This run uses the ASAP7 PDK with modified .lib files. The gates' delay, capacitance and power values were changed, so the results differ from those of the original ASAP7. The other PDK files (.lef, .gds, wire RC) are unchanged.

==> config.mk <==
export PLATFORM = asap7
export DESIGN_NAME = button_event_controller
export DESIGN_NICKNAME = d
export VERILOG_FILES = /design/src/rtl/button_event_controller_pkg.sv /design/src/rtl/button_event_controller_debounce_channel.sv /design/src/rtl/button_event_controller.sv
export SDC_FILE = /design/constraint.sdc
export NUM_CORES = 1
export LEC_CHECK = 0
export ABC_AREA = 1
export BUFFER_PORTS_ARGS = -buffer_cell BUFx2_ASAP7_75t_R
export CAP_MARGIN = 0
export CORE_MARGIN = 1
export CORE_UTILIZATION = 45
export CORNER = WC
export DETAILED_ROUTE_END_ITERATION = 12
export HOLD_SLACK_MARGIN = 2.0
export MAX_ROUTING_LAYER = M5
export PLACE_DENSITY_LB_ADDON = 0.1
export SYNTH_ARGS = -nofsm -noshare
export SYNTH_HDL_FRONTEND = slang
export SYNTH_HIERARCHICAL = 1
export SYNTH_MINIMUM_KEEP_SIZE = 0
export SYNTH_SLANG_ARGS = --single-unit
export WC_NLDM_LIB_FILES = /design/modified/asap7sc7p5t_AO_RVT_SS_nldm_211120.lib /design/modified/asap7sc7p5t_INVBUF_RVT_SS_nldm_220122.lib /design/modified/asap7sc7p5t_OA_RVT_SS_nldm_211120.lib /design/modified/asap7sc7p5t_SIMPLE_RVT_SS_nldm_211120.lib /design/modified/asap7sc7p5t_SEQ_RVT_SS_nldm_220123.lib
==> constraint.sdc <==
# times in ps, capacitances in fF
create_clock -name Clk -period 725 [get_ports Clk]
set_input_delay 145 -clock Clk [delete_from_list [all_inputs] [get_ports Clk]]
set_output_delay 145 -clock Clk [all_outputs]
set_load 0.5 [all_outputs]
==> src/rtl/button_event_controller_pkg.sv <==
// Shared defaults and helpers for the button event controller.
// Debounce defaults assume a 100 MHz board clock.
package button_event_controller_pkg;

  localparam int DEBOUNCE_CYCLES_DEFAULT = 1000000;
  localparam int SYNC_STAGES_DEFAULT     = 3;

  // Event index width; a single channel still needs one bit.
  function automatic int idx_w(input int n);
    return (n > 1) ? $clog2(n) : 1;
  endfunction

endpackage

==> src/rtl/button_event_controller_debounce_channel.sv <==
// One button channel: synchronizer chain, debounce counter, accepted level and press strobe.
// Rise is combinational and fires during the cycle whose closing edge raises Stable.
module debounce_channel #(
  parameter int DEBOUNCE_CYCLES = 1000000,
  parameter int SYNC_STAGES     = 3
) (
  input  logic Clk,
  input  logic Rst_n,
  input  logic Raw,
  output logic Stable,
  output logic Rise
);

  localparam int CNT_W = $clog2(DEBOUNCE_CYCLES);
  localparam logic [CNT_W-1:0] CNT_LAST = CNT_W'(DEBOUNCE_CYCLES - 1);

  logic [SYNC_STAGES-1:0] sync_p0;
  logic                   s_p1;
  logic [CNT_W-1:0]       cnt_p1;
  logic                   stable_p2;
  logic                   differ;
  logic                   done;

  // Stage 0: synchronizer chain
  always_ff @(posedge Clk or negedge Rst_n) begin
    if (!Rst_n) begin
      sync_p0 <= '0;
    end else begin
      sync_p0 <= {sync_p0[SYNC_STAGES-2:0], Raw};
    end
  end

  assign s_p1   = sync_p0[SYNC_STAGES-1];
  assign differ = (s_p1 != stable_p2);
  assign done   = differ && (cnt_p1 == CNT_LAST);

  // Stage 1: debounce counter and accepted level
  always_ff @(posedge Clk or negedge Rst_n) begin
    if (!Rst_n) begin
      cnt_p1    <= '0;
      stable_p2 <= 1'b0;
    end else if (!differ) begin
      cnt_p1    <= '0;
    end else if (done) begin
      cnt_p1    <= '0;
      stable_p2 <= ~stable_p2;
    end else begin
      cnt_p1    <= cnt_p1 + 1'b1;
    end
  end

  assign Stable = stable_p2;
  assign Rise   = done && !stable_p2;

endmodule

==> src/rtl/button_event_controller.sv <==
// Debounced push-button front end: per-channel conditioning, sticky press requests
// and a round-robin valid/ready event port.
module button_event_controller
  import button_event_controller_pkg::*;
#(
  parameter int N               = 4,
  parameter int DEBOUNCE_CYCLES = DEBOUNCE_CYCLES_DEFAULT,
  parameter int SYNC_STAGES     = SYNC_STAGES_DEFAULT
) (
  input  logic                  Clk,
  input  logic                  Rst_n,
  input  logic [N-1:0]          InButtons,
  output logic [N-1:0]          Stable,
  output logic                  EventValid,
  output logic [idx_w(N)-1:0]   EventId,
  input  logic                  EventReady,
  output logic [N-1:0]          Overrun
);

  localparam int IDX_W = idx_w(N);

  logic [N-1:0]     rise;
  logic [N-1:0]     pend_p1;
  logic [N-1:0]     ovr_p1;
  logic [N-1:0]     clr;
  logic [N-1:0]     req;
  logic [IDX_W-1:0] ptr_p1;
  logic             ev_vld_p2;
  logic [IDX_W-1:0] ev_id_p2;
  logic             accept;
  logic [IDX_W-1:0] base;
  logic [IDX_W-1:0] cand;
  logic [IDX_W-1:0] gnt_idx;
  logic             gnt_found;

  for (genvar g = 0; g < N; g++) begin : g_chan
    debounce_channel #(
      .DEBOUNCE_CYCLES (DEBOUNCE_CYCLES),
      .SYNC_STAGES     (SYNC_STAGES)
    ) u_chan (
      .Clk    (Clk),
      .Rst_n  (Rst_n),
      .Raw    (InButtons[g]),
      .Stable (Stable[g]),
      .Rise   (rise[g])
    );
  end

  assign accept = ev_vld_p2 && EventReady;

  // The accepted channel is hidden from this edge's search; a fresh press on it
  // re-enters pending and is granted on a later edge.
  always_comb begin
    clr = '0;
    if (accept) clr[ev_id_p2] = 1'b1;
    req       = pend_p1 & ~clr;
    base      = accept ? ev_id_p2 : ptr_p1;
    gnt_found = 1'b0;
    gnt_idx   = '0;
    cand      = '0;
    for (int k = 1; k <= N; k++) begin
      cand = IDX_W'((int'(base) + k) % N);
      if (!gnt_found && req[cand]) begin
        gnt_found = 1'b1;
        gnt_idx   = cand;
      end
    end
  end

  // Stage 1: pending requests and overrun flags
  always_ff @(posedge Clk or negedge Rst_n) begin
    if (!Rst_n) begin
      pend_p1 <= '0;
      ovr_p1  <= '0;
    end else begin
      pend_p1 <= req | rise;
      ovr_p1  <= ovr_p1 | (rise & pend_p1 & ~clr);
    end
  end

  // Stage 2: registered grant and round-robin pointer
  always_ff @(posedge Clk or negedge Rst_n) begin
    if (!Rst_n) begin
      ev_vld_p2 <= 1'b0;
      ev_id_p2  <= '0;
      ptr_p1    <= IDX_W'(N - 1);
    end else begin
      if (accept) ptr_p1 <= ev_id_p2;
      if (!ev_vld_p2 || accept) begin
        if (gnt_found) begin
          ev_vld_p2 <= 1'b1;
          ev_id_p2  <= gnt_idx;
        end else begin
          ev_vld_p2 <= 1'b0;
        end
      end
    end
  end

  assign EventValid = ev_vld_p2;
  assign EventId    = ev_id_p2;
  assign Overrun    = ovr_p1;

endmodule

==> asap7_excerpts/config.mk <==
# Excerpt of asap7/config.mk
# A value set with ?= is a default, which the design's own settings replace.
export DONT_USE_CELLS          = *x1p*_ASAP7* *xp*_ASAP7*
export DONT_USE_CELLS          += SDF* ICG*
export IO_PLACER_H             ?= M4
export IO_PLACER_V             ?= M5
export PLACE_DENSITY ?= 0.60
export MIN_ROUTING_LAYER       ?= M2
export MIN_CLK_ROUTING_LAYER   ?= M4
export MAX_ROUTING_LAYER       ?= M7
==> asap7_excerpts/tech.lef <==
# Excerpt of asap7/lef/asap7_tech_1x_201209.lef
LAYER M2
  TYPE ROUTING ;
  DIRECTION HORIZONTAL ;
  WIDTH 0.018 ;
  PITCH 0.045 0.036 ;
END M2
LAYER M3
  TYPE ROUTING ;
  DIRECTION VERTICAL ;
  PITCH 0.036 ;
  WIDTH 0.018 ;
END M3
LAYER M4
  TYPE ROUTING ;
  DIRECTION HORIZONTAL ;
  PITCH 0.048 ;
  WIDTH 0.024 ;
END M4
LAYER M5
  TYPE ROUTING ;
  DIRECTION VERTICAL ;
  PITCH 0.048 ;
  WIDTH 0.024 ;
END M5
LAYER M6
  TYPE ROUTING ;
  DIRECTION HORIZONTAL ;
  PITCH 0.064 ;
  WIDTH 0.032 ;
END M6
LAYER M7
  TYPE ROUTING ;
  DIRECTION VERTICAL ;
  PITCH 0.064 ;
  WIDTH 0.032 ;
  TYPE ROUTING ;
  DIRECTION VERTICAL ;
END M7
# Excerpt of asap7/lef/asap7sc7p5t_28_R_1x_220121a.lef
SITE asap7sc7p5t
  CLASS CORE ;
  SIZE 0.054 BY 0.270 ;
END asap7sc7p5t
==> asap7_excerpts/setRC.tcl <==
# Excerpt of asap7/setRC.tcl
# kohm/um and fF/um, for estimates until the routed wires are extracted.
set_layer_rc -layer M2 -resistance 4.62311E-02 -capacitance 1.84542E-01
set_layer_rc -layer M3 -resistance 3.63251E-02 -capacitance 1.53955E-01
set_layer_rc -layer M4 -resistance 2.03083E-02 -capacitance 1.89434E-01
set_layer_rc -layer M5 -resistance 1.93005E-02 -capacitance 1.71593E-01
set_layer_rc -layer M6 -resistance 1.18619E-02 -capacitance 1.76146E-01
set_layer_rc -layer M7 -resistance 1.25311E-02 -capacitance 1.47030E-01
set_wire_rc -signal -resistance 3.23151E-02 -capacitance 1.73323E-01
set_wire_rc -clock -resistance 5.13971E-02 -capacitance 1.44549E-01
==> asap7_excerpts/modified/cells.lib <==
/* Modified .lib (not the original ASAP7 values) */
/* An excerpt, not the whole library; the values are the modified ones that the flow read. It holds,
   for a selection of cell families, the type with the most total area after synthesis of run 1. It
   also covers part of the worst setup path after synthesis of run 1. Delay tables are given for
   some arcs of that path, cut to the rows and columns near its slews and loads. Further tables are
   examples, with their first few index points only. Units and nominal conditions, the same in each
   file, are given once. Everything else is left out. */
/* /design/modified/asap7sc7p5t_AO_RVT_SS_nldm_211120.lib (modified) */
library (asap7sc7p5t_AO_RVT_SS_nldm_211120) {
  delay_model : table_lookup;
  capacitive_load_unit (1,ff);
  leakage_power_unit : "1pW";
  time_unit : "1ps";
  voltage_unit : "1V";
  input_threshold_pct_fall : 50;
  input_threshold_pct_rise : 50;
  nom_voltage : 0.63;
  output_threshold_pct_fall : 50;
  output_threshold_pct_rise : 50;
  slew_lower_threshold_pct_fall : 10;
  slew_lower_threshold_pct_rise : 10;
  slew_upper_threshold_pct_fall : 90;
  slew_upper_threshold_pct_rise : 90;
  lu_table_template (delay_template_7x7_x1) {
    variable_1 : input_net_transition;
    variable_2 : total_output_net_capacitance;
  }
  power_lut_template (power_template_7x7_x1) {
    variable_1 : input_transition_time;
    variable_2 : total_output_net_capacitance;
  }
  cell (AOI21x1_ASAP7_75t_R) {
    area : 0.11664;
    leakage_power () {
      value : 2405.66;
    }
    pin (Y) {
      direction : output;
      function : "(!A1 * !B) + (!A2 * !B)";
      timing () {
        related_pin : "A2";
        timing_sense : negative_unate;
        timing_type : combinational;
        cell_rise (delay_template_7x7_x1) {
          index_1 ("20, 40, 80");
          index_2 ("0.72, 1.44, 2.88, 5.76");
          values ( \
            "19.7632, 24.6161, 34.3153, 53.4986", \
            "23.9842, 29.6071, 39.6045, 58.7965", \
            "29.6966, 36.7068, 48.7673, 69.6285" \
          );
        }
      }
      internal_power () {
        related_pin : "B";
        when : "(!A1 * !A2)";
        rise_power (power_template_7x7_x1) {
          index_1 ("5, 10, 20");
          index_2 ("0.36, 0.72, 1.44");
          values ( \
            "0.242789, 0.245762, 0.248654", \
            "0.238605, 0.240181, 0.244274", \
            "0.233776, 0.235328, 0.237136" \
          );
        }
      }
    }
    pin (A1) {
      direction : input;
      capacitance : 0.905916;
      rise_capacitance : 0.898313;
      fall_capacitance : 0.905916;
    }
    pin (A2) {
      direction : input;
      capacitance : 0.77911;
      rise_capacitance : 0.77911;
      fall_capacitance : 0.777131;
    }
    pin (B) {
      direction : input;
      capacitance : 0.938388;
      rise_capacitance : 0.938388;
      fall_capacitance : 0.936531;
    }
  }
}
/* /design/modified/asap7sc7p5t_INVBUF_RVT_SS_nldm_220122.lib (modified) */
library (asap7sc7p5t_INVBUF_RVT_SS_nldm_211120) {
  lu_table_template (delay_template_7x7_x1) {
    variable_1 : input_net_transition;
    variable_2 : total_output_net_capacitance;
  }
  cell (BUFx12f_ASAP7_75t_R) {
    area : 0.26244;
    pin (Y) {
      direction : output;
      function : "A";
      timing () {
        related_pin : "A";
        timing_sense : positive_unate;
        timing_type : combinational;
        cell_rise (delay_template_7x7_x1) {
          index_1 ("20, 40, 80");
          index_2 ("11.52, 23.04");
          values ( \
            "52.8464, 64.9573", \
            "64.2048, 76.2395", \
            "80.353, 92.7392" \
          );
        }
      }
    }
    pin (A) {
      direction : input;
      capacitance : 2.11052;
      rise_capacitance : 2.11052;
      fall_capacitance : 2.10958;
    }
  }
  cell (BUFx2_ASAP7_75t_R) {
    area : 0.0729;
    leakage_power () {
      value : 2187.64;
    }
    pin (Y) {
      direction : output;
      function : "A";
    }
    pin (A) {
      direction : input;
      capacitance : 0.491305;
      rise_capacitance : 0.491305;
      fall_capacitance : 0.491184;
    }
  }
  cell (INVx1_ASAP7_75t_R) {
    area : 0.04374;
    leakage_power () {
      value : 1230.45;
    }
    pin (Y) {
      direction : output;
      function : "!A";
    }
    pin (A) {
      direction : input;
      capacitance : 0.64243;
      rise_capacitance : 0.64243;
      fall_capacitance : 0.641704;
    }
  }
  cell (INVx2_ASAP7_75t_R) {
    area : 0.05832;
    pin (Y) {
      direction : output;
      function : "!A";
      timing () {
        related_pin : "A";
        timing_sense : negative_unate;
        timing_type : combinational;
        cell_fall (delay_template_7x7_x1) {
          index_1 ("40, 80, 160");
          index_2 ("1.44, 2.88, 5.76");
          values ( \
            "28.3649, 37.9021, 52.3068", \
            "38.2906, 51.8433, 71.8888", \
            "51.5281, 70.1981, 98.3802" \
          );
        }
      }
    }
    pin (A) {
      direction : input;
      capacitance : 1.23139;
      rise_capacitance : 1.23139;
      fall_capacitance : 1.22949;
    }
  }
}
/* /design/modified/asap7sc7p5t_OA_RVT_SS_nldm_211120.lib (modified) */
library (asap7sc7p5t_OA_RVT_SS_nldm_211120) {
  lu_table_template (delay_template_7x7_x1) {
    variable_1 : input_net_transition;
    variable_2 : total_output_net_capacitance;
  }
  cell (OAI21x1_ASAP7_75t_R) {
    area : 0.11664;
    leakage_power () {
      value : 2310.14;
    }
    pin (Y) {
      direction : output;
      function : "(!A1 * !A2) + (!B)";
      timing () {
        related_pin : "A2";
        timing_sense : negative_unate;
        timing_type : combinational;
        cell_rise (delay_template_7x7_x1) {
          index_1 ("20, 40");
          index_2 ("0.72, 1.44, 2.88");
          values ( \
            "23.263, 28.9765, 40.2447", \
            "28.3097, 34.771, 46.5831" \
          );
        }
      }
    }
    pin (A1) {
      direction : input;
      capacitance : 0.822592;
      rise_capacitance : 0.822592;
      fall_capacitance : 0.814784;
    }
    pin (A2) {
      direction : input;
      capacitance : 0.699494;
      rise_capacitance : 0.699494;
      fall_capacitance : 0.697999;
    }
    pin (B) {
      direction : input;
      capacitance : 0.934048;
      rise_capacitance : 0.933312;
      fall_capacitance : 0.934048;
    }
  }
}
/* /design/modified/asap7sc7p5t_SIMPLE_RVT_SS_nldm_211120.lib (modified) */
library (asap7sc7p5t_SIMPLE_RVT_SS_nldm_211120) {
  lu_table_template (delay_template_7x7_x1) {
    variable_1 : input_net_transition;
    variable_2 : total_output_net_capacitance;
  }
  power_lut_template (power_template_7x7_x1) {
    variable_1 : input_transition_time;
    variable_2 : total_output_net_capacitance;
  }
  cell (AND3x1_ASAP7_75t_R) {
    area : 0.08748;
    leakage_power () {
      value : 2533.1;
    }
    pin (Y) {
      direction : output;
      function : "(A * B * C)";
      timing () {
        related_pin : "A";
        timing_sense : positive_unate;
        timing_type : combinational;
        cell_rise (delay_template_7x7_x1) {
          index_1 ("5, 10, 20");
          index_2 ("0.72, 1.44, 2.88");
          values ( \
            "59.2243, 69.998, 88.6889", \
            "61.4598, 72.1701, 90.9144", \
            "66.5842, 77.3259, 96.0571" \
          );
        }
      }
    }
    pin (A) {
      direction : input;
      capacitance : 0.691322;
      rise_capacitance : 0.689278;
      fall_capacitance : 0.691322;
    }
    pin (B) {
      direction : input;
      capacitance : 0.644028;
      rise_capacitance : 0.644028;
      fall_capacitance : 0.6325;
    }
    pin (C) {
      direction : input;
      capacitance : 0.643032;
      rise_capacitance : 0.643032;
      fall_capacitance : 0.629277;
    }
  }
  cell (NAND2x1_ASAP7_75t_R) {
    area : 0.08748;
    leakage_power () {
      value : 1081.09;
    }
    pin (Y) {
      direction : output;
      function : "(!A) + (!B)";
      timing () {
        related_pin : "A";
        timing_sense : negative_unate;
        timing_type : combinational;
        cell_rise (delay_template_7x7_x1) {
          index_1 ("5, 10, 20");
          index_2 ("0.72, 1.44");
          values ( \
            "29.1357, 38.3742", \
            "32.336, 41.6538", \
            "39.2218, 48.4831" \
          );
        }
      }
    }
    pin (A) {
      direction : input;
      capacitance : 0.924899;
      rise_capacitance : 0.924899;
      fall_capacitance : 0.89242;
    }
    pin (B) {
      direction : input;
      capacitance : 0.924444;
      rise_capacitance : 0.924352;
      fall_capacitance : 0.924444;
    }
  }
  cell (NOR2x1_ASAP7_75t_R) {
    area : 0.08748;
    leakage_power () {
      value : 1582.46;
    }
    pin (Y) {
      direction : output;
      function : "(!A * !B)";
      timing () {
        related_pin : "A";
        timing_sense : negative_unate;
        timing_type : combinational;
        cell_fall (delay_template_7x7_x1) {
          index_1 ("40, 80");
          index_2 ("0.72, 1.44");
          values ( \
            "26.2612, 31.4628", \
            "36.1664, 43.1576" \
          );
        }
      }
      internal_power () {
        related_pin : "B";
        rise_power (power_template_7x7_x1) {
          index_1 ("5, 10");
          index_2 ("0.72, 1.44");
          values ( \
            "0.146832, 0.148969", \
            "0.142895, 0.145458" \
          );
        }
      }
    }
    pin (A) {
      direction : input;
      capacitance : 1.08124;
      rise_capacitance : 1.05006;
      fall_capacitance : 1.08124;
    }
    pin (B) {
      direction : input;
      capacitance : 1.099;
      rise_capacitance : 1.099;
      fall_capacitance : 1.09702;
    }
  }
  cell (OR2x2_ASAP7_75t_R) {
    area : 0.08748;
    pin (Y) {
      direction : output;
      function : "(A) + (B)";
      timing () {
        related_pin : "B";
        timing_sense : positive_unate;
        timing_type : combinational;
        cell_fall (delay_template_7x7_x1) {
          index_1 ("20, 40, 80");
          index_2 ("1.44, 2.88, 5.76");
          values ( \
            "42.6744, 48.4321, 57.9047", \
            "49.5398, 55.252, 64.6744", \
            "60.4245, 66.3924, 76.1237" \
          );
        }
      }
    }
    pin (A) {
      direction : input;
      capacitance : 0.41627;
      rise_capacitance : 0.408886;
      fall_capacitance : 0.41627;
    }
    pin (B) {
      direction : input;
      capacitance : 0.428402;
      rise_capacitance : 0.428402;
      fall_capacitance : 0.427517;
    }
  }
  cell (OR4x1_ASAP7_75t_R) {
    area : 0.10206;
    leakage_power () {
      value : 2076.23;
    }
    pin (Y) {
      direction : output;
      function : "(A) + (B) + (C) + (D)";
    }
    pin (A) {
      direction : input;
      capacitance : 0.487509;
      rise_capacitance : 0.487509;
      fall_capacitance : 0.48503;
    }
    pin (B) {
      direction : input;
      capacitance : 0.448694;
      rise_capacitance : 0.443063;
      fall_capacitance : 0.448694;
    }
    pin (C) {
      direction : input;
      capacitance : 0.445151;
      rise_capacitance : 0.438193;
      fall_capacitance : 0.445151;
    }
    pin (D) {
      direction : input;
      capacitance : 0.461952;
      rise_capacitance : 0.453456;
      fall_capacitance : 0.461952;
    }
  }
  cell (TIEHIx1_ASAP7_75t_R) {
    area : 0.04374;
    leakage_power () {
      value : 1.16238;
    }
    pin (H) {
      direction : output;
      function : "1";
    }
  }
  cell (XOR2x2_ASAP7_75t_R) {
    area : 0.16038;
    leakage_power () {
      value : 3686.51;
    }
    pin (Y) {
      direction : output;
      function : "(A * !B) + (!A * B)";
      timing () {
        related_pin : "A";
        timing_sense : positive_unate;
        timing_type : combinational;
        when : "!B";
        cell_rise (delay_template_7x7_x1) {
          index_1 ("5, 10");
          index_2 ("1.44, 2.88, 5.76");
          values ( \
            "39.1999, 46.4454, 58.9293", \
            "40.9284, 48.1584, 60.6335" \
          );
        }
      }
    }
    pin (A) {
      direction : input;
      capacitance : 0.804892;
      rise_capacitance : 0.744332;
      fall_capacitance : 0.804892;
    }
    pin (B) {
      direction : input;
      capacitance : 0.856098;
      rise_capacitance : 0.856098;
      fall_capacitance : 0.848494;
    }
  }
}
/* /design/modified/asap7sc7p5t_SEQ_RVT_SS_nldm_220123.lib (modified) */
library (asap7sc7p5t_SEQ_RVT_SS_nldm_220123) {
  lu_table_template (delay_template_7x7) {
    variable_1 : input_net_transition;
    variable_2 : total_output_net_capacitance;
  }
  power_lut_template (passive_power_template_7x1) {
    variable_1 : input_transition_time;
  }
  cell (DFFASRHQNx1_ASAP7_75t_R) {
    area : 0.37908;
    leakage_power () {
      value : 8249.04;
    }
    pin (QN) {
      direction : output;
      function : "IQN";
      timing () {
        related_pin : "CLK";
        timing_sense : non_unate;
        timing_type : rising_edge;
        cell_rise (delay_template_7x7) {
          index_1 ("5, 10, 20");
          index_2 ("1.44, 2.88");
          values ( \
            "117.794, 136.804", \
            "120.412, 139.417", \
            "125.666, 144.673" \
          );
        }
      }
    }
    pin (CLK) {
      direction : input;
      capacitance : 0.512099;
      rise_capacitance : 0.512099;
      fall_capacitance : 0.511407;
      internal_power () {
        when : "(!D * !RESETN * !SETN * !QN)";
        rise_power (passive_power_template_7x1) {
          index_1 ("5, 10, 20");
          values ( \
            "0.256844, 0.254942, 0.251929" \
          );
        }
      }
    }
    pin (D) {
      direction : input;
      capacitance : 0.622817;
      rise_capacitance : 0.622817;
      fall_capacitance : 0.615598;
    }
    pin (RESETN) {
      direction : input;
      capacitance : 0.830749;
      rise_capacitance : 0.830749;
      fall_capacitance : 0.827258;
    }
    pin (SETN) {
      direction : input;
      capacitance : 1.21116;
      rise_capacitance : 1.21116;
      fall_capacitance : 1.21056;
    }
    ff (IQN,IQNN) {
      clear : "!SETN";
      clocked_on : "CLK";
      next_state : "!D";
      preset : "!RESETN";
    }
  }
}
# results with the modified .lib
After elaboration in Yosys (flattened, before gate mapping)
Cells that the tools add are included.

storage, ports and cells
  register bits = 109
  input port bits = 7

operators by class
  add/subtract/negate cells = 8
  magnitude comparators = 6
  equality and inequality tests = 8
  multiplexer cells = 29
  bitwise operators = 10
  reductions and logical operators = 27

operator list
  kind                                                                number
  2-to-1 mux 20 bit                                                   8
  adder 20 x 1 -> 20 bit (second input constant)                      4
  == test 20 bit (second input constant)                              4
  less-than comparator 2 x 3 -> 1 bit (second input constant)         5
  logical AND 1 bit                                                   13
  AND 4 bit                                                           3
  2-to-1 mux 1 bit                                                    10
  2-to-1 mux 2 bit                                                    5
  AND reduction 2 bit                                                 5
  binary-select mux 1 bit (select 2 bit)                              4
  logical NOT 1 bit                                                   8
  OR 4 bit                                                            2
  adder 2 x 1 -> 2 bit (second input constant)                        2
  adder 2 bit (second input constant)                                 2
  2-to-1 mux 4 bit                                                    1
  != test 1 bit                                                       4
  NOT 1 bit                                                           4
  NOT 4 bit                                                           1
  demux 1 bit (select 2 bit)                                          1
  greater-or-equal comparator 2 x 1 -> 1 bit (second input constant)  1
  logical OR 1 bit                                                    1

Logic depth before layout (Yosys ltp)
Gate-level depths: netlist of run 1.

  depth in word-level cells = 20
  depth in mapped cells = 13
  depth with buffers taken out = 11

Modules after synthesis
Netlist of run 1, hierarchy kept.

modules (own cells, without submodules)
  module                   times used  cells each  area an instance (µm²)  sequential area each (µm²)
  debounce_channel         4           139         20.295                  9.098
  button_event_controller  1           113         15.294                  4.928

Worst setup path before layout of run 1
Ideal clock, no wire load.

  path type = register -> register
  from = register ev_vld_p2 (netlist: EventValid)
  to = register ev_id_p2[0] (netlist: EventId[0])
  data arrival time = 591.8 ps
  data required time = 668.4 ps
  slack = 76.6 ps
  cell stages (with the launch flop) = 14
  path buffers = 2
  clock period less this slack = 648.4 ps
  path through = DFFASRHQNx1 BUFx12f INVx8 AOI21x1 AOI21x1 BUFx12f OR2x2 AOI21x1 INVx2 AOI21x1 INVx2 AOI21x1 NOR2x1 OAI21x1

RTL lines
  what                                    RTL line                       text
  start: declaration                      button_event_controller.sv:28  logic ev_vld_p2;
  start signal: assignment                button_event_controller.sv:84  ev_vld_p2 <= 1'b0;
  start signal: assignment                button_event_controller.sv:91  ev_vld_p2 <= 1'b1;
  start signal: assignment                button_event_controller.sv:94  ev_vld_p2 <= 1'b0;
  logical AND 1 bit *                     button_event_controller.sv:49  assign accept = ev_vld_p2 && EventReady;
  2-to-1 mux 2 bit *                      --
  via base[0]                             button_event_controller.sv:31  logic [IDX_W-1:0] base;
  adder 2 x 1 -> 2 bit                    button_event_controller.sv:62  cand = IDX_W'((int'(base) + k) % N);
  binary-select mux 1 bit (select 2 bit)  button_event_controller.sv:63  if (!gnt_found && req[cand]) begin
  2-to-1 mux 1 bit (not written as such)  button_event_controller.sv:63
  2-to-1 mux 1 bit                        button_event_controller.sv:63
  logical NOT 1 bit                       button_event_controller.sv:63
  logical AND 1 bit                       button_event_controller.sv:63
  2-to-1 mux 1 bit                        button_event_controller.sv:63
  logical NOT 1 bit                       button_event_controller.sv:63
  logical AND 1 bit                       button_event_controller.sv:63
  2-to-1 mux 1 bit                        button_event_controller.sv:63
  logical NOT 1 bit                       button_event_controller.sv:63
  logical AND 1 bit                       button_event_controller.sv:63
  2-to-1 mux 1 bit                        button_event_controller.sv:63
  AND reduction 2 bit (no source line)    --
  end signal: assignment                  button_event_controller.sv:92  ev_id_p2 <= gnt_idx;
  end: declaration                        button_event_controller.sv:29  logic [IDX_W-1:0] ev_id_p2;

The timed path passes the listed nets; every way through them passes the cells marked *. The select of a mux whose other input is x is not followed.
A chain may end at the register's enable or synchronous reset.

Final worst setup path of run 1
  from = register ev_vld_p2 (netlist: EventValid)
  to = register ev_id_p2[1] (netlist: EventId[1])

on the way
  longest elaborated chain between the ends = 17

RTL lines
  what
  branches (longest 17 deep; another with adder 2 x 1 -> 2 bit)

Parallel ways; which one is timed is not known. The select of a mux whose other input is x is not followed.

The excerpt's cells in the synthesized netlist of run 1
instances and area
  cell type         number  area of all instances (µm²)
  DFFASRHQNx1       109     41.320
  NOR2x1            82      7.173
  AOI21x1           47      5.482
  OR4x1             40      4.082
  INVx1             81      3.543
  OAI21x1           24      2.799
  NAND2x1           28      2.449
  OR2x2             27      2.362
  XOR2x2            8       1.283
  BUFx2             12      0.875
  BUFx12f           3       0.787
  AND3x1            8       0.700
  INVx2             5       0.292
  TIEHIx1           5       0.219
  other types (21)  190     23.109
  total             669     96.476

Worst setup path after synthesis of run 1, arc by arc
Ideal clock, no wire load.

start of the path
  path type = register -> register
  launch clock arrival = 0.0 ps

arc by arc
  cell type    pins     transitions  slew at the input (ps)  fanout  load capacitance (fF)  cell delay (ps)  arrival at the output (ps)
  DFFASRHQNx1  CLK->QN  rise->rise   0.0                     1       2.11                   124.0            124.0
  BUFx12f      A->Y     rise->rise   72.2                    6       11.77                  77.5             201.5
  INVx8        A->Y     rise->fall   40.6                    5       3.28                   24.8             226.3
  AOI21x1      A2->Y    fall->rise   24.3                    4       3.04                   36.5             262.8
  AOI21x1      B->Y     rise->fall   60.0                    1       2.11                   33.0             295.8
  BUFx12f      A->Y     fall->fall   35.8                    9       6.86                   61.2             357.0
  OR2x2        B->Y     fall->fall   24.9                    2       1.68                   45.3             402.4
  AOI21x1      A2->Y    fall->rise   21.3                    2       2.33                   31.0             433.3
  INVx2        A->Y     rise->fall   59.4                    1       0.78                   27.9             461.2
  AOI21x1      A2->Y    fall->rise   28.9                    2       2.03                   30.8             492.1
  INVx2        A->Y     rise->fall   47.9                    1       0.78                   25.6             517.6
  AOI21x1      A2->Y    fall->rise   25.6                    1       1.05                   23.3             540.9
  NOR2x1       A->Y     rise->fall   44.1                    1       0.70                   27.1             568.0
  OAI21x1      A2->Y    fall->rise   25.2                    1       0.62                   23.8             591.8

at the end point
  data arrival time = 591.8 ps
  data required time = 668.4 ps
  slack = 76.6 ps

# results with the modified .lib
==> results_dict.tcl, run 1 <==
set metrics [dict create \
    outcome "finished clean" \
    layout-drive-gt1-share 0.223 \
    clockBufferDepth 2 \
    start_kind "flip-flop" \
    clkSinkCount 109 \
    first_iter_violations 114 \
    finalSetupTns_ps 0 \
    core-area_um2 209 \
    numCtsBuffers 9 \
    grtUsageTotal 0.0936 \
    htreeDepth 3 \
    yosysWarnings 36 \
    syn_inst 669 \
    portBuffers 17 \
    fin_crit_sh 0.955 \
    cp_max_fo 9 \
    tightest_slew_ps 210 \
    synth_area_per_cell_um2 0.144 \
    clk_latency_ps 197 \
    dr_total_vias 6131 \
    vdd_drop_max_mv 1.55 \
    cp.required_ps 897 \
    ys_ff_latch 109 \
    grt_pass1_wl_um 2670 \
    worstHoldPathCells 3 \
    grt_overflow_total 0 \
    io_pins 18 \
    hp-class "in2reg" \
    maxCapViolCount 0 \
    die_height_um 16.6 \
    postLayoutCoreUtil 0.513 \
    nets 804 \
    hold_violations 0 \
    cts-root-buf "BUFx4" \
    powerDensity_nw_per_um2 2890 \
    synthDistinctLibCells 35 \
    rsz0062_at_grt "no" \
    drc 0 \
    skew_ps 20.4 \
    grt_max_degree 38 \
    cts_tree "done" \
    reg2regPathDepth 10 \
    fmax_mhz 1440 \
    leakagePower_nw 1530 \
    wl_um 1610 \
    crit_path_end_kind "flip-flop" \
    clk_pin_slew_ps 101 \
    die_area_um2 277 \
    grt_pass1_vias 5616 \
    crit_type "reg2reg" \
    routabilityCongestion 0.685 \
    relSlewSlack 0.344 \
    start_util 0.462 \
    die_w_um 16.6 \
    antennaDiodeCount 0 \
    dp_hpwl_um 1180 \
    area_delta_synth_final_pct 10.9 \
    syn_area_um2 96.5 \
    layout_common_cells "DFFASRHQNx1, TIEHIx1, NOR2x1" \
    worst_ep_arrival_time_ps 864 \
    seq_area_frac_synth 0.428 \
    ant_nets 0 \
    rows 53 \
    wl_per_cell_um 1.77 \
    vias_per_cell 6.75 \
    drtPass1Iterations 3 \
    finalSetupViolations 0 \
    slew_viol_final 0 \
    period_minus_slack_ps 693 \
]
report_power, final:
part	switching, W	leakage [nW]	internal, W
Combinational	0.0000650	1060	0.0000416
Sequential	0.00000680	434	0.000112
Clock	0.0000583	42.9	0.0000232
flip-flops by register name, summed over array words and instances (netlist names):
signal,count
pend_p1,4
g_chan.u_chan/sync_p0,12
EventValid,1
Overrun,4
g_chan.u_chan/cnt_p1,80
g_chan.u_chan/Stable,4
ptr_p1,2
EventId,2
worst max-delay path, stage by stage, from the launching register on:
cell,delay (ps)
DFFASRHQNx1,231
INVx8,48
AOI21x1,40
AOI21x1,88
OR2x2,70
AOI21x1,26
NOR2x1,42
OAI21x1,38
OAI21x1,34
NOR2x1,27
AOI21x1,21
final timing paths:
check                                       startpoint                           to  slack [ps]
max                                         EventValid                   EventId[1]          32
min                                       InButtons[1]  g_chan[1].u_chan/sync_p0[0]          31
max reg2reg                                 EventValid                   EventId[1]          32
min reg2reg                g_chan[0].u_chan/sync_p0[0]  g_chan[0].u_chan/sync_p0[1]          94
max in group asynchronous                        Rst_n  g_chan[0].u_chan/sync_p0[0]         464
min in group asynchronous                        Rst_n   g_chan[2].u_chan/cnt_p1[8]          34
synthesized netlist by cell type:
master | instances | share of area
AND2x2 | 4 | 0.0036
AND2x4 | 4 | 0.0060
AND3x1 | 8 | 0.0073
AO21x1 | 38 | 0.034
AO31x2 | 12 | 0.029
AOI211x1 | 2 | 0.0036
AOI21x1 | 47 | 0.057
AOI22x1 | 2 | 0.0030
BUFx12f | 3 | 0.0082
BUFx2 | 12 | 0.0091
BUFx3 | 5 | 0.0045
BUFx6f | 5 | 0.0076
DFFASRHQNx1 | 109 | 0.43
INVx1 | 81 | 0.037
INVx2 | 5 | 0.0030
INVx6 | 1 | 0.0012
INVx8 | 5 | 0.0076
NAND2x1 | 28 | 0.025
NAND2x2 | 4 | 0.0060
NOR2x1 | 82 | 0.074
NOR2x2 | 5 | 0.0076
NOR3x1 | 11 | 0.018
NOR3x2 | 4 | 0.012
OA21x2 | 24 | 0.025
OAI21x1 | 24 | 0.029
OAI22x1 | 1 | 0.0015
OR2x2 | 27 | 0.024
OR2x4 | 6 | 0.0073
OR2x6 | 4 | 0.0073
OR3x1 | 41 | 0.037
OR4x1 | 40 | 0.042
OR4x2 | 8 | 0.0097
TIEHIx1 | 5 | 0.0023
XNOR2x2 | 4 | 0.0066
XOR2x2 | 8 | 0.013
metrics by stage:
stage	instances	area [µm²]	power, W	setup WS, ps	hold slack, ps
after floorplan	773	101	0.000218	76.6	84.6
after global placement	878	103	0.000225	22.2	107
after detailed placement	878	103	0.000227	9.33	108
after CTS	905	107	0.000309	24.0	22.0
after global routing	908	107	0.000321	5.73	11.9
final	908	107	0.000309	32.5	30.9
final cells by class:
cell class | instances | area (µm²)
clock buffers | 10 | 1.06
clock inverters | 6 | 1.53
fillers | 1109 | 102
inverters | 92 | 4.68
multi-input cells | 438 | 47.4
flip-flops and latches | 109 | 41.3
well taps | 106 | 3.09
tie cells | 109 | 4.77
repair buffers | 38 | 3.15
cells by family (layout without fill, tap and decap cells):
kind of cell    after synthesis  in the layout  share of synthesized area
buf+inv                     117            146                     0.0778
compound gates              150            150                      0.183
xor+xnor                     12             12                     0.0199
other cells                   5            109                    0.00227
flops                       109            109                      0.428
simple gates                276            276                      0.289
timing repair:
item | CTS | global route
hold buffers | 11 | 0
setup buffers | 0 | 3
setup endpoints to repair | 0 | 1
endpoints found under the hold margin | 40 | 0
metal layers:
metal / wire length [µm] / global-route usage
M7: 0 / -
M6: 0 / -
M5: 18 / 0.0129
M4: 98 / 0.0179
M3: 818 / 0.145
M2: 674 / 0.176
Note: power is estimated with default switching activity, not from simulation.
==> inputs of run 2 (changes only) <==
--- a/config.mk
+++ b/config.mk
@@ -6,12 +6,12 @@
 export NUM_CORES = 1
 export LEC_CHECK = 0
 export ABC_AREA = 1
-export BUFFER_PORTS_ARGS = -buffer_cell BUFx2_ASAP7_75t_R
 export CAP_MARGIN = 0
 export CORE_MARGIN = 1
 export CORE_UTILIZATION = 45
 export CORNER = WC
 export DETAILED_ROUTE_END_ITERATION = 12
+export DONT_BUFFER_PORTS = 1
 export HOLD_SLACK_MARGIN = 2.0
 export MAX_ROUTING_LAYER = M5
 export PLACE_DENSITY_LB_ADDON = 0.1
# results with the modified .lib
==> run 2 against run 1 <==
Sequential power about the same; routed wire length decreased by 2.2%; non-clock buffer count decreased by 14; via count decreased by 2.0%; largest power group unchanged; maximum frequency decreased by 1.1%; first-iteration DRC count decreased by 46%; worst hold slack improved by 4.9 ps; worst setup slack got worse by 8.0 ps; sequential share of layout area increased by 0.29 points; highest routed layer unchanged; clock-buffer cell count increased by 1.
==> results_dict.tcl, run 2 (same netlist as run 1, synthesis figures left out) <==
set metrics [dict create \
    cts_tree "done" \
    first_iter_violations 61 \
    dr_total_vias 6009 \
    die_w_um 16.6 \
    layout-drive-gt1-share 0.209 \
    drc 0 \
    wl_m2_um 652 \
    layout_common_cells "DFFASRHQNx1, TIEHIx1, NOR2x1" \
    cp.required_ps 875 \
    placed_cell_area_um2 102 \
    grt_pass1_wl_um 2630 \
    finalSetupViolations 0 \
    cts-root-buf "BUFx4" \
    clk_pin_slew_ps 92 \
    clk_latency_ps 192 \
    leakagePower_nw 1530 \
    outcome "finished clean" \
    route.m4.wl_um 90 \
    vias_per_cell 6.72 \
    start_util 0.462 \
    die_height_um 16.6 \
    die_area_um2 277 \
    grt_overflow_total 0 \
    holdWs_ps 35.8 \
    drtPass1Iterations 4 \
    clkSinkCount 109 \
    core-area_um2 209 \
    powerDensity_nw_per_um2 2920 \
    wl_per_cell_um 1.76 \
    stdcell_area_um2 106 \
    relSlewSlack 0.428 \
    clockBufferDepth 2 \
    dp_hpwl_um 1120 \
    hold_violations 0 \
    ant_nets 0 \
    vdd_drop_max_mv 1.67 \
    area_delta_synth_final_pct 10.1 \
    dr.max_layer_used "M5" \
    cp_max_fo 7 \
    hp-class "in2reg" \
    fmax_mhz 1430 \
    skew_ps 15.7 \
    reg_top3 "g_chan.u_chan/cnt_p1 x80, g_chan.u_chan/sync_p0 x12" \
    rows 53 \
    slew_viol_final 0 \
    crit_path_end_kind "flip-flop" \
    worstPathCellList "INVx8 -> AOI21x1 -> AOI21x1 -> OR2x4 -> AOI21x1 -> INVx2 -> AOI21x1 -> INVx2 -> AOI21x1 -> NOR2x1 -> OAI21x1" \
    wl_um 1580 \
    largest_reg_flops 80 \
    largest_register "g_chan.u_chan/cnt_p1" \
    rsz0062_at_grt "no" \
    maxCapViolCount 0 \
    numCtsBuffers 9 \
    cp_slowest_cell "DFFASRHQNx1" \
    fillers 1061 \
    wl_m3_um 811 \
    routabilityCongestion 0.605 \
    finalSetupTns_ps 0 \
    htreeDepth 3 \
    start_kind "flip-flop" \
    io_pins 18 \
    cp_slowest_stage_delay_ps 222 \
    grt_pass1_vias 5539 \
    critPathMostFrequentCell "AOI21x1" \
    antennaDiodeCount 0 \
    nets 790 \
    fin_crit_sh 0.966 \
    period_minus_slack_ps 700 \
    portBuffers 0 \
    crit_type "reg2reg" \
    grtUsageTotal 0.0916 \
    grt_max_degree 110 \
    tightest_slew_ps 183 \
    worst_ep_arrival_time_ps 851 \
]
run 2: worst max-delay path: cells and delay by family, from the launching register on:
family / cells / cell delay [ps]
compound gates: 6 / 227
buf+inv: 3 / 106
flops: 1 / 222
simple gates: 2 / 103
run 2: final cells by class:
class,instances,area [µm²],area share
clock inverter,5,0.744,0.00700
inverter,92,4.68,0.0441
tap,106,3.09,0.0291
sequential,109,41.3,0.389
multi-input combinational,438,47.4,0.446
tie,109,4.77,0.0449
timing repair buffer,24,2.77,0.0261
clock buffer,11,1.44,0.0136
run 2: worst paths after layout:
check,endpoint,cells past startpoint,from,slack (ps)
max,EventId[0],11,EventValid,25
min,EventValid,3,EventReady,36
max reg2reg,EventId[0],11,EventValid,25
min reg2reg,g_chan[0].u_chan/sync_p0[1],1,g_chan[0].u_chan/sync_p0[0],94
max in group asynchronous,ptr_p1[1],3,Rst_n,574
min in group asynchronous,g_chan[2].u_chan/cnt_p1[7],3,Rst_n,50
run 2: through the flow:
step | utilization | setup slack [ps] | cells | power [W]
after global placement | 0.487 | 50.4 | 857 | 0.000219
after detailed placement | 0.487 | 32.0 | 857 | 0.000221
final | 0.509 | 24.5 | 894 | 0.000311
after floorplan | - | 76.6 | 773 | 0.000218
after global routing | 0.509 | 0.444 | 894 | 0.000323
after CTS | 0.503 | 11.3 | 887 | 0.000309
run 2: repair_timing:
action,CTS,global route
hold buffers,14,2
endpoints found under the setup margin,0,1
endpoints found under the hold margin,118,24
setup buffers,0,3
run 2: per-layer routing:
| layer | up-vias | track usage |
|---|---|---|
| M6 | 0 | - |
| M1 | 2330 | - |
| M3 | 196 | 0.145 |
| M5 | 0 | 0.0133 |
| M7 | - | - |
| M2 | 3467 | 0.166 |
| M4 | 16 | 0.0189 |
run 2: power by group:
group	internal (W)	switching, W	total (W)
clock network	0.0000288	0.0000557	0.0000845
registers	0.000112	0.00000668	0.000119
logic	0.0000411	0.0000646	0.000107
==> inputs of run 3 (changes only) <==
--- a/config.mk
+++ b/config.mk
@@ -10,11 +10,12 @@
 export CORE_MARGIN = 1
 export CORE_UTILIZATION = 45
 export CORNER = WC
+export CTS_BUF_LIST = BUFx16f_ASAP7_75t_R
 export DETAILED_ROUTE_END_ITERATION = 12
 export DONT_BUFFER_PORTS = 1
 export HOLD_SLACK_MARGIN = 2.0
 export MAX_ROUTING_LAYER = M5
-export PLACE_DENSITY_LB_ADDON = 0.1
+export PLACE_DENSITY = 0.71
 export SYNTH_ARGS = -nofsm -noshare
 export SYNTH_HDL_FRONTEND = slang
 export SYNTH_HIERARCHICAL = 1
# results with the modified .lib
==> run 3 against run 2 <==
Worst hold slack got worse by 17 ps; cell area grew 0.95%; via count shrank 2.4%; clock power rose by 47%; sequential power about the same; routed wire length decreased by 4.6%; clock skew decreased by 5.3 ps; die area unchanged; non-clock buffer count decreased by 13; first-iteration DRC count increased by 13%.
==> results_dict.tcl, run 3 (same netlist as run 1, synthesis figures left out) <==
set metrics [dict create \
    crit_type "reg2reg" \
    vias_per_cell 6.66 \
    cp_max_fo 7 \
    clockBufferDepth 2 \
    drtPass1Iterations 4 \
    crit_path_end_kind "flip-flop" \
    seq_area_um2 41.3 \
    clkSinkCount 109 \
    drc 0 \
    power_frac_seq 0.345 \
    postLayoutCoreUtil 0.514 \
    routabilityCongestion 0.633 \
    layout-drive-gt1-share 0.196 \
    worstPathCellList "INVx8 -> AOI21x1 -> AOI21x1 -> OR2x4 -> AOI21x1 -> INVx2 -> AOI21x1 -> INVx2 -> AOI21x1 -> NOR2x1 -> OAI21x1" \
    portBuffers 0 \
    maxCapViolCount 0 \
    leakagePower_nw 1560 \
    slew_viol_final 0 \
    fmax_mhz 1470 \
    outcome "finished clean" \
    reg_top3 "g_chan.u_chan/cnt_p1 x80, g_chan.u_chan/sync_p0 x12" \
    core-area_um2 209 \
    switchingPower_w 0.000133 \
    grt_pass1_vias 5396 \
    die_height_um 16.6 \
    numCtsBuffers 9 \
    die_area_um2 277 \
    hp-class "in2async" \
    r2r_slack_ps 44 \
    period_minus_slack_ps 681 \
    start_kind "flip-flop" \
    grt_pass1_wl_um 2530 \
    clk_latency_ps 129 \
    hold_violations 0 \
    reg2reg_to "EventId[0]" \
    critPathMostFrequentCell "AOI21x1" \
    wl_per_cell_um 1.71 \
    tightest_slew_ps 182 \
    clk_pin_slew_ps 37 \
    wl_um 1500 \
    grtUsageTotal 0.0892 \
    cp_slowest_cell "DFFASRHQNx1" \
    dr_total_vias 5865 \
    finalSetupTns_ps 0 \
    cp_slowest_stage_delay_ps 201 \
    cp.required_ps 813 \
    vdd_drop_max_mv 1.57 \
    fillers 1092 \
    p_comb_frac 0.297 \
    clockPowerShare 0.358 \
    largest_register "g_chan.u_chan/cnt_p1" \
    fin_crit_sh 0.940 \
    finalSetupViolations 0 \
    rsz0062_at_grt "no" \
    grt_overflow_total 0 \
    powerDensity_nw_per_um2 3230 \
    die_w_um 16.6 \
    cts-root-buf "BUFx16f" \
    io_pins 18 \
    holdBufCountCts 5 \
    nets 777 \
    htreeDepth 3 \
    start_util 0.462 \
    first_iter_violations 69 \
    postCtsSetupBuffers 0 \
    worst_ep_arrival_time_ps 770 \
    rows 53 \
    largest_reg_flops 80 \
    multi_input_area_um2 47.4 \
    relSlewSlack 0.430 \
    dp_hpwl_um 1090 \
    layout_common_cells "DFFASRHQNx1, TIEHIx1, NOR2x1" \
    cts_tree "done" \
    skew_ps 10.5 \
    grt_max_degree 110 \
    antennaDiodeCount 0 \
    area_delta_synth_final_pct 11.2 \
    internal_power_w 0.000211 \
    ant_nets 0 \
    reg2regPathDepth 11 \
    regToRegStartpoint "EventValid" \
    power_switching_share 0.385 \
]
[run 3: worst max-delay path by stage]
stage	from	end	cells after the start
after CTS	EventValid	EventId[0]	11
final	EventValid	EventId[0]	11
after floorplan	EventValid	EventId[0]	13
after detailed placement	EventValid	EventId[0]	11
after global routing	EventValid	EventId[0]	11
after global placement	EventValid	EventId[0]	11
[run 3: final cells by class]
| type | instances | share of cell area |
|---|---|---|
| clock inverters | 7 | 0.0124 |
| tie cells | 109 | 0.0445 |
| well taps | 106 | 0.0288 |
| flip-flops and latches | 109 | 0.385 |
| clock buffers | 9 | 0.0269 |
| multi-input cells | 438 | 0.442 |
| repair buffers | 11 | 0.0163 |
| inverters | 92 | 0.0436 |
[run 3: power by group through the flow]
| stage | sequential [W] | combinational [W] | clock [W] |
|---|---|---|---|
| 3_3_place_gp | 0.000123 | 0.0000979 | 0 |
| 5_1_grt | 0.000120 | 0.000109 | 0.000130 |
| 6_report | 0.000119 | 0.000103 | 0.000124 |
| 3_5_place_dp | 0.000123 | 0.0000981 | 0 |
| 2_1_floorplan | 0.000120 | 0.0000973 | 0 |
| 4_1_cts | 0.000120 | 0.000102 | 0.000125 |
[run 3: routing by layer]
layer,global-route usage,vias to the layer above,wire length (µm)
M7,-,-,0
M6,-,0,0
M5,0.0181,0,27
M4,0.0158,25,96
M3,0.132,213,737
M2,0.170,3323,642
M1,-,2304,-
[run 3: critical path, delay by kind of cell, from the launching register on]
kind / cells / cell delay, ps
AO/OA/AOI/OAI: 6 / 225
buffers and inverters: 3 / 105
flip-flops: 1 / 201
AND/OR/NAND/NOR: 2 / 109
[run 3: stage by stage]
stage	power, W	std cells	instance area (µm²)	setup slack (ps)	hold WS, ps
final	0.000346	881	107	43.5	18.6
after global routing	0.000359	881	107	10.8	15.0
after CTS	0.000347	879	106	41.8	16.5
after detailed placement	0.000221	858	102	42.0	108
after global placement	0.000221	858	102	47.0	107
after floorplan	0.000218	773	101	76.6	84.6
